[src/rtl/updown_mod_counter.sv]
// Up/down modulo-MODULUS counter with synchronous load and count enable.
// Wraps (with a one-cycle wrap_p pulse) or saturates (with sat flag) at the range limits.
module updown_mod_counter #(
    parameter int unsigned WIDTH    = 4,
    parameter int unsigned MODULUS  = 16,
    parameter bit          SATURATE = 1'b0
) (
    input  logic             clk,
    input  logic             reset,
    input  logic             en,
    input  logic             up_dn,
    input  logic             load,
    input  logic [WIDTH-1:0] load_val,
    output logic [WIDTH-1:0] q_out,
    output logic             tc,
    output logic             wrap_p,
    output logic             sat
);

    if (MODULUS < 2 || MODULUS > (2 ** WIDTH)) begin : g_bad_modulus
        $error("updown_mod_counter: MODULUS must lie in 2..2**WIDTH");
    end

    localparam logic [WIDTH-1:0] MaxVal = WIDTH'(MODULUS - 1);

    logic [WIDTH-1:0] q_d, q_q;
    logic             wrap_d, wrap_q;
    logic             sat_d, sat_q;
    logic             at_top, at_bot, limit_hit;

    assign at_top    = (q_q == MaxVal);
    assign at_bot    = (q_q == '0);
    // Limit is checked before stepping so the increment never overflows past MaxVal.
    assign limit_hit = up_dn ? at_top : at_bot;

    always_comb begin
        q_d    = q_q;
        wrap_d = 1'b0;
        sat_d  = sat_q;
        if (load) begin
            q_d   = ({1'b0, load_val} > {1'b0, MaxVal}) ? MaxVal : load_val;
            sat_d = 1'b0;
        end else if (en) begin
            sat_d = 1'b0;
            if (limit_hit) begin
                if (SATURATE) begin
                    sat_d = 1'b1;
                end else begin
                    q_d    = up_dn ? '0 : MaxVal;
                    wrap_d = 1'b1;
                end
            end else begin
                q_d = up_dn ? (q_q + WIDTH'(1)) : (q_q - WIDTH'(1));
            end
        end
    end

    always_ff @(posedge clk or posedge reset) begin
        if (reset) begin
            q_q    <= '0;
            wrap_q <= 1'b0;
            sat_q  <= 1'b0;
        end else begin
            q_q    <= q_d;
            wrap_q <= wrap_d;
            sat_q  <= sat_d;
        end
    end

    assign q_out  = q_q;
    assign wrap_p = wrap_q;
    assign sat    = sat_q;
    assign tc     = limit_hit;

endmodule

[config.mk]
export PLATFORM = asap7
export DESIGN_NAME = updown_mod_counter
export DESIGN_NICKNAME = d
export VERILOG_FILES = /design/src/rtl/updown_mod_counter.sv
export SDC_FILE = /design/constraint.sdc
export NUM_CORES = 1
export LEC_CHECK = 0
export BUFFER_PORTS_ARGS = -buffer_cell BUFx2_ASAP7_75t_R
export CAP_MARGIN = 20
export CORE_AREA = 2.5 2.5 6.6 6.8
export CORNER = TC
export DETAILED_ROUTE_END_ITERATION = 8
export DIE_AREA = 0 0 9.1 9.3
export PLACE_DENSITY = 0.57
export SYNTH_ARGS = -nofsm -noshare
export SYNTH_HDL_FRONTEND = slang
export SYNTH_SLANG_ARGS = --single-unit
[constraint.sdc]
# times in ps, capacitances in fF
create_clock -name clk -period 230 [get_ports clk]
set_clock_uncertainty 5 [all_clocks]
set_input_delay 46 -clock clk [delete_from_list [all_inputs] [get_ports clk]]
set_output_delay 46 -clock clk [all_outputs]
set_load 5 [all_outputs]
==> impl_metrics.env, run 1 <==
export IMPL_wire_per_inst_um=1.34
export IMPL_hp_class="in -> async"
export IMPL_setup_ws_ps=-28.5
export IMPL_portBuffers=14
export IMPL_failed_checks="setup timing"
export IMPL_clkLatencyLatePin_ps=35
export IMPL_drtAntennaViolNets=0
export IMPL_rr_startpoint="q_out[0]"
export IMPL_grt_usage_pct=1.98
export IMPL_power_switching_uw=35.9
export IMPL_die_y_um=9.30
export IMPL_critical_path_cell_count=4
export IMPL_setup_violations=3
export IMPL_endpoint_kind="output pin"
export IMPL_initial_utilization_pct=30.8
export IMPL_critical_path_max_stage_delay_ps=66
export IMPL_reg2reg_depth=7
export IMPL_seqPwrFrac_pct=27.7
export IMPL_critPathMaxFanout=2
export IMPL_overflow=0
export IMPL_diodes=0
export IMPL_die_area_um2=84.6
export IMPL_synth_main_ff_cell="DFFASRHQNx1"
export IMPL_worstPathCellList="BUFx3 > AND5x1 > AO21x2 > BUFx6f"
export IMPL_powerDensity_nw_per_um2=12500
export IMPL_status="complete, but fails checks"
export IMPL_internal_power_uw=64.1
export IMPL_cp_top_family="flip-flops"
export IMPL_drt_total_wl_um=129
export IMPL_cp_required_ps=179
export IMPL_relSlewSlack_pct=83.6
export IMPL_synth_seq_cells=5
export IMPL_hpwlAfterDp_um=108
export IMPL_finalCritPeriodShare_pct=112
export IMPL_final_net_count=77
export IMPL_netlist_instances=39
export IMPL_path_clk_slew_ps=12
export IMPL_rsz0062_at_grt="true"
export IMPL_hold_viol=0
export IMPL_drc=0
export IMPL_coreArea_um2=16.4
export IMPL_grt_pass1_vias=413
export IMPL_synth_avg_cell_area_um2=0.130
export IMPL_cts_root_buf="BUFx2"
export IMPL_crit_path_start="q_out[1]"
export IMPL_via_per_inst=4.40
export IMPL_max_clock_freq_mhz=3870
export IMPL_placedCellCount=88
export IMPL_p_leak_uw=0.00568
export IMPL_switching_share_pct=35.9
export IMPL_crit_buf_inv=2
export IMPL_drtPass1Iterations=2
export IMPL_async_flop_share_pct=100
export IMPL_fillCellCount=95
export IMPL_fp_dieW_um=9.10
export IMPL_crit_path_top_delay_cell="DFFASRHQNx1"
export IMPL_synth_common_cells="DFFASRHQNx1, INVx1, AND2x2, AO21x1"
export IMPL_worstPathArrival_ps=207
export IMPL_synth_distinct_cells=25
export IMPL_netlist_area_um2=5.06
export IMPL_ir_drop_mv=2.68
export IMPL_p_clk_share_pct=27.9
export IMPL_synth_top_area_share_pct=37.5
export IMPL_synth_top_area_cell="DFFASRHQNx1"
export IMPL_ys_warn_count=1
export IMPL_dp_worst_setup_slack_ps=-7.14
export IMPL_drive_above_1_share_pct=59.1
export IMPL_vias=422
export IMPL_cp_start_kind="register"
export IMPL_clock_path_buffers=2
export IMPL_synthToLayoutAreaGrowth_pct=57.6
export IMPL_drt_initial_drc_count=5
export IMPL_routabilityCongestion=0.437
export IMPL_finish_utilization_pct=48.6
export IMPL_cts_sinks=5
export IMPL_ys_seq_area_share_pct=37.5
export IMPL_finalMaxSlewViolations=0
export IMPL_r2r_setup_slack_ps=-20
export IMPL_holdBufCountCts=0
export IMPL_synth_most_common_cell="DFFASRHQNx1"
export IMPL_cts_made_buffers=3
export IMPL_cts_tree="done"
export IMPL_io_pins=16
export IMPL_tightest_slew_ps=52.4
export IMPL_htreeDepth=1
export IMPL_drv_cap=0
export IMPL_synth_area_leaders="DFFASRHQNx1, XNOR2x2, AND2x2"
export IMPL_placementRows=15
export IMPL_grt_max_degree=8
export IMPL_r2r_end="q_out[2]"
export IMPL_grt_pass1_wl_um=195
export IMPL_fin_cells=96
export IMPL_crit_type="reg -> out"
export IMPL_period_needed_ps=258
export IMPL_combPwrFrac_pct=44.4
export IMPL_power_total_uw=100
==> power by group through the flow <==
| stage | Clock, uW | Sequential (uW) | Combinational (uW) |
|---|---|---|---|
| floorplan | 0 | 28.0 | 28.9 |
| global placement | 0 | 28.3 | 39.5 |
| detailed placement | 0 | 28.3 | 39.3 |
| CTS | 28.3 | 27.8 | 42.4 |
| global route | 29.0 | 27.9 | 46.6 |
| finish | 27.9 | 27.7 | 44.4 |
==> worst max-delay path by stage <==
stage / slack [ps] / to
final: -28 / tc
after global routing: -33 / tc
after CTS: -30 / tc
after detailed placement: -7 / q_out[2]
after global placement: -4 / q_out[2]
after floorplan: -10 / q_out[2]
==> metrics by stage <==
stage | instance area [um^2] | hold WS [ps] | setup TNS, ps
finish | 7.98 | 12.1 | -55.1
global route | 7.98 | 12.3 | -75.0
CTS | 7.80 | 12.4 | -57.6
detailed placement | 7.23 | 50.8 | -9.01
global placement | 7.23 | 51.0 | -4.49
floorplan | 5.23 | 30.5 | -9.94
==> cell usage in the layout, fill, tap and decap left out, drive strengths merged <==
cell	n
FA	1
OR3	1
TIEHI	5
INV	8
TIELO	1
OA211	1
XNOR2	2
AND3	3
AND2	3
BUF	24
OA21	1
DFFASRHQN	5
NAND2	1
OR4	1
XOR2	1
AO21	4
OAI21	1
AND4	2
AND5	1
==> cell families after synthesis <==
family	count (synthesis)	synth area share, %
and+or+nand+nor	12	22.8
buffers and inverters	9	10.7
AOI/OAI and AO/OA	7	13.8
DFF	5	37.5
xor gates and xnor gates	3	9.51
other	2	1.73
adders and majority gates	1	4.03
==> layer usage <==
layer | track usage, % | wire length [um] | vias to the layer above
M7 | 0 | 0 | -
M6 | 0 | 0 | 0
M5 | 0.717 | 7 | 0
M4 | 2.48 | 24 | 10
M3 | 3.47 | 59 | 26
M2 | 3.24 | 37 | 213
M1 | - | - | 173
==> layout make-up <==
type | instances | area (um^2) | share of cell area, %
Multi-Input combinational cell | 23 | 2.54 | 31.8
Sequential cell | 5 | 1.90 | 23.8
Timing Repair Buffer | 20 | 1.65 | 20.7
Tap cell | 30 | 0.875 | 11.0
Inverter | 8 | 0.467 | 5.85
Clock buffer | 4 | 0.292 | 3.66
Tie cell | 6 | 0.262 | 3.29
==> what timing repair did <==
action / CTS / global route
pin swaps: 3 / 1
resized for setup: 4 / 0
gates cloned: 0 / 0
setup buffers: 2 / 2
setup endpoints to repair: 3 / 3
==> sequential cells by signal (all words and copies together), names as in the netlist <==
register,flops
q_out,4
wrap_p,1
Power figures use the tool's default switching activity.
==> run 2, diff against run 1 <==
ABC_AREA = 1   (was unset)
PLACE_DENSITY = 0.62   (was 0.57)
==> run 2 against run 1 <==
Effect of this change: the run still ends with setup timing unresolved; utilization up 9.2 points; maximum frequency down 1.8%; worst hold slack better by 0.52 ps; combinational power up 34%; clock-buffer cell count unchanged; synthesized area up 14%; highest routed layer unchanged.
==> impl_metrics.env, run 2 <==
export IMPL_placementRows=15
export IMPL_overflow=0
export IMPL_synth_area_leaders="DFFASRHQNx1, AO22x1, OAI21x1"
export IMPL_tightest_slew_ps=48.9
export IMPL_relSlewSlack_pct=84.7
export IMPL_cts_sinks=5
export IMPL_final_net_count=89
export IMPL_max_clock_freq_mhz=3800
export IMPL_portBuffers=14
export IMPL_powerDensity_nw_per_um2=12000
export IMPL_finalMaxSlewViolations=0
export IMPL_ys_seq_area_share_pct=33.0
export IMPL_worstPathArrival_ps=212
export IMPL_synthToLayoutAreaGrowth_pct=65.2
export IMPL_diodes=0
export IMPL_whs_ps=12.6
export IMPL_drt_total_wl_um=152
export IMPL_setup_ws_ps=-33.3
export IMPL_r2r_end="q_out[1]"
export IMPL_wl_m4_um=35
export IMPL_fp_dieW_um=9.10
export IMPL_failed_checks="setup timing"
export IMPL_drv_cap=0
export IMPL_netlist_instances=44
export IMPL_critPathMaxFanout=3
export IMPL_finalCritPeriodShare_pct=114
export IMPL_coreArea_um2=16.4
export IMPL_routabilityCongestion=0.473
export IMPL_synth_avg_cell_area_um2=0.131
export IMPL_power_total_uw=114
export IMPL_initial_utilization_pct=35.0
export IMPL_final_common_cell="BUFx2"
export IMPL_p_leak_uw=0.00708
export IMPL_drtAntennaViolNets=0
export IMPL_async_flop_share_pct=100
export IMPL_grt_usage_pct=2.40
export IMPL_cp_required_ps=179
export IMPL_cts_made_buffers=3
export IMPL_die_area_um2=84.6
export IMPL_period_needed_ps=263
export IMPL_tns_ps=-43.8
export IMPL_via_per_inst=4.30
export IMPL_ir_drop_mv=2.66
export IMPL_finish_utilization_pct=57.9
export IMPL_hold_viol=0
export IMPL_clock_path_buffers=2
export IMPL_wire_per_inst_um=1.41
export IMPL_synth_top_area_cell="DFFASRHQNx1"
export IMPL_hpwlAfterDp_um=133
export IMPL_status="complete, but fails checks"
export IMPL_cts_tree="done"
export IMPL_netlist_area_um2=5.75
export IMPL_drt_initial_drc_count=10
export IMPL_dp_worst_setup_slack_ps=-1.65
export IMPL_path_clk_slew_ps=12
export IMPL_endpoint_kind="output pin"
export IMPL_drc=0
export IMPL_vias=464
export IMPL_crit_path_start="q_out[1]"
export IMPL_drive_above_1_share_pct=55.1
export IMPL_wl_m3_um=67
export IMPL_die_y_um=9.30
export IMPL_final_cell_mix="BUFx2, BUFx3, INVx1, DFFASRHQNx1, TIEHIx1"
export IMPL_synth_top_area_share_pct=33.0
export IMPL_rsz0062_at_grt="true"
export IMPL_r2r_setup_slack_ps=-10
export IMPL_grt_pass1_wl_um=245
export IMPL_htreeDepth=1
export IMPL_rr_startpoint="q_out[1]"
export IMPL_cts_root_buf="BUFx2"
export IMPL_hp_class="in -> async"
export IMPL_setup_violations=2
export IMPL_reg2reg_depth=7
export IMPL_wl_m2_um=43
export IMPL_io_pins=16
export IMPL_synth_common_cells="DFFASRHQNx1, INVx1"
export IMPL_synth_main_ff_cell="DFFASRHQNx1"
export IMPL_largest_reg_flops=4
export IMPL_synth_distinct_cells=21
export IMPL_cp_start_kind="register"
export IMPL_ys_warn_count=1
export IMPL_drtPass1Iterations=2
export IMPL_crit_path_end="tc"
export IMPL_crit_type="reg -> out"
export IMPL_clkLatencyLatePin_ps=35
export IMPL_grt_pass1_vias=475
export IMPL_grt_max_degree=7
export IMPL_synth_seq_cells=5
run 2: worst max-delay path, stage by stage (launching register included):
cell         delay (ps)
DFFASRHQNx1          72
INVx4                11
OR5x1                58
NAND2x2              16
BUFx6f               21
run 2: what timing repair did:
action	CTS	global route
hold buffers	0	0
hold endpoints to repair	0	0
setup buffers	1	2
pin swaps	2	3
gates resized for setup	3	5
endpoints found under the setup margin	1	2
run 2: how the worst min path moves through the flow:
stage          depth (start not counted)       end  start
6_report                               2  q_out[2]  reset
5_1_grt                                2  q_out[2]  reset
4_1_cts                                2    wrap_p  reset
3_5_place_dp                           2  q_out[3]  reset
3_3_place_gp                           2    wrap_p  reset
2_1_floorplan                          1  q_out[0]  reset
run 2: per-stage QoR:
step	cells	instance area, um^2
after global routing	108	9.49
after global placement	101	8.73
after detailed placement	101	8.73
after CTS	106	9.19
after floorplan	48	5.98
final	108	9.49
run 2: layout make-up:
class / instances / area (um^2)
Clock buffer: 4 / 0.292
Fill cell: 99 / 6.91
Inverter: 12 / 0.714
Multi-Input combinational cell: 24 / 3.03
Sequential cell: 5 / 1.90
Tap cell: 30 / 0.875
Tie cell: 6 / 0.262
Timing Repair Buffer: 27 / 2.42
run 2: cell families (layout without fill, tap and decap cells):
group | count (synthesis) | after routing | share of synthesized area, %
DFF | 5 | 5 | 33.0
adders and majority gates | 1 | 1 | 3.55
buffers and inverters | 13 | 43 | 13.7
xor gates and xnor gates | 4 | 4 | 11.7
other | 2 | 6 | 1.52
AOI/OAI and AO/OA | 12 | 12 | 23.9
and+or+nand+nor | 7 | 7 | 12.7
run 2: power by group:
| group | switching [uW] | total, uW | leakage, uW | internal (uW) |
|---|---|---|---|---|
| Combinational | 29.4 | 59.7 | 0.00597 | 30.2 |
| Clock | 9.84 | 27.2 | 0.000273 | 17.4 |
| Sequential | 3.81 | 27.3 | 0.000840 | 23.5 |
| Total | 43.1 | 114 | 0.00708 | 71.1 |
run 2: per-layer routing:
layer | global-route usage [%] | part of all wire [%] | vias to the layer above
M2 | 3.97 | 28 | 236
M5 | 1.10 | 3.3 | 0
M3 | 4.15 | 44 | 30
M1 | - | - | 195
M6 | 0 | 0 | 0
M7 | 0 | 0 | -
M4 | 2.78 | 23 | 3
==> run 3, diff against run 2 <==
BUFFER_PORTS_ARGS = unset   (was -buffer_cell BUFx2_ASAP7_75t_R)
DONT_BUFFER_PORTS = 1   (was unset)
PLACE_DENSITY = 0.52   (was 0.62)
TNS_END_PERCENT = 30   (was unset)
==> run 3 against run 2 <==
Effect of this change: utilization decreased by 8.0 points; clock-buffer cell count unchanged; flip-flop and latch count unchanged; the run still ends with setup timing unresolved; highest routed layer unchanged.
==> impl_metrics.env, run 3 (same netlist as run 2, synthesis figures left out) <==
export IMPL_status="complete, but fails checks"
export IMPL_failed_checks="setup timing"
export IMPL_placementRows=15
export IMPL_critPathMaxFanout=3
export IMPL_hpwlAfterDp_um=124
export IMPL_p_leak_uw=0.00543
export IMPL_final_common_cell="BUFx3"
export IMPL_drt_initial_drc_count=3
export IMPL_initial_utilization_pct=35.0
export IMPL_io_pins=16
export IMPL_drc=0
export IMPL_period_needed_ps=255
export IMPL_drt_total_wl_um=141
export IMPL_largest_reg_flops=4
export IMPL_fp_dieW_um=9.10
export IMPL_synthToLayoutAreaGrowth_pct=42.4
export IMPL_vias=423
export IMPL_wl_m2_um=32
export IMPL_finish_utilization_pct=49.9
export IMPL_overflow=0
export IMPL_grt_max_degree=7
export IMPL_relSlewSlack_pct=83.7
export IMPL_cts_sinks=5
export IMPL_tightest_slew_ps=52.1
export IMPL_tns_ps=-39.8
export IMPL_cts_root_buf="BUFx2"
export IMPL_powerDensity_nw_per_um2=14700
export IMPL_htreeDepth=1
export IMPL_rsz0062_at_grt="true"
export IMPL_setup_violations=2
export IMPL_drive_above_1_share_pct=42.6
export IMPL_endpoint_kind="output pin"
export IMPL_die_y_um=9.30
export IMPL_power_total_uw=120
export IMPL_clock_path_buffers=2
export IMPL_die_area_um2=84.6
export IMPL_worstPathCellList="INVx4 > OR5x1 > NAND2x2"
export IMPL_final_net_count=72
export IMPL_drtPass1Iterations=3
export IMPL_ir_drop_mv=4.36
export IMPL_path_clk_slew_ps=14
export IMPL_finalCritPeriodShare_pct=111
export IMPL_routabilityCongestion=0.495
export IMPL_via_per_inst=4.65
export IMPL_max_clock_freq_mhz=3920
export IMPL_crit_type="reg -> out"
export IMPL_drv_cap=0
export IMPL_rr_startpoint="q_out[1]"
export IMPL_critical_path_max_stage_delay_ps=71
export IMPL_crit_path_start="q_out[1]"
export IMPL_grt_usage_pct=2.26
export IMPL_crit_path_top_delay_cell="DFFASRHQNx1"
export IMPL_wire_per_inst_um=1.55
export IMPL_finalMaxSlewViolations=0
export IMPL_cp_start_kind="register"
export IMPL_diodes=0
export IMPL_clkLatencyLatePin_ps=37
export IMPL_grt_pass1_wl_um=213
export IMPL_wl_m3_um=63
export IMPL_hold_viol=0
export IMPL_wl_m4_um=35
export IMPL_fillCellCount=101
export IMPL_cts_made_buffers=3
export IMPL_final_cell_mix="BUFx3, INVx1, DFFASRHQNx1, TIEHIx1, BUFx2"
export IMPL_worstPathArrival_ps=204
export IMPL_portBuffers=0
export IMPL_hp_class="in -> reg"
export IMPL_grt_pass1_vias=396
export IMPL_coreArea_um2=16.4
export IMPL_cts_tree="done"
export IMPL_cp_required_ps=179
export IMPL_setup_ws_ps=-25.2
export IMPL_regArea_um2=1.90
export IMPL_drtAntennaViolNets=0
export IMPL_min_from="load_val[1]"
export IMPL_multi_input_area_um2=3.03
run 3: cell types whose count changed in the layout (fill, tap and decap cells not counted), sizes merged:
cell  previous run  this run
BUF             31        14
run 3: layer usage:
layer,GRT usage (%),part of all wire [%],vias to the layer above
M7,0,0,-
M6,0,0,0
M5,1.53,6.4,0
M4,3.42,25,9
M3,3.90,45,31
M2,2.65,23,223
M1,-,-,160
run 3: area by class of cell:
type	instances	share of cell area [%]
clock buffers	4	5.17
well taps	30	10.7
repair buffers	10	11.9
tie cells	6	3.21
multi-input cells	24	37.1
inverters	12	8.73
flip-flops and latches	5	23.2
run 3: through the flow:
step	instances	worst slack (ps)	instance area, um^2	hold WS, ps
final	91	-25.2	8.18	7.48
after global routing	91	-31.1	8.18	5.83
after CTS	89	-30.0	7.89	7.12
after detailed placement	82	8.69	7.22	32.5
after global placement	82	10.6	7.22	31.9
after floorplan	48	0.106	5.98	30.5
run 3: repair_timing:
item,4_1_cts,5_1_grt
pin swaps,2,3
hold buffers,1,0
setup endpoints to repair,1,2
endpoints found under the hold margin,5,0
cloned,0,0
resized for setup,0,4
setup buffers,2,2
run 3: worst max-delay path, delay by kind of cell (launching register included):
| kind | cells | cell delay [ps] |
|---|---|---|
| buf+inv | 1 | 11 |
| flops | 1 | 71 |
| simple gates | 2 | 84 |
run 3: power breakdown:
group	switching, uW	total [uW]	internal (uW)
Combinational	26.3	49.5	23.2
Clock	11.9	43.3	31.3
Sequential	3.82	27.3	23.5
Total	42.0	120	78.0
run 3: worst paths after layout:
check / to / slack [ps] / depth (start not counted)
setup / recovery: tc / -25 / 3
setup reg to reg: q_out[1] / -15 / 7
min in group asynchronous: q_out[0] / 9 / 2
hold / removal: q_out[1] / 7 / 1
max in group asynchronous: wrap_p / 199 / 2
hold reg to reg: q_out[0] / 88 / 2
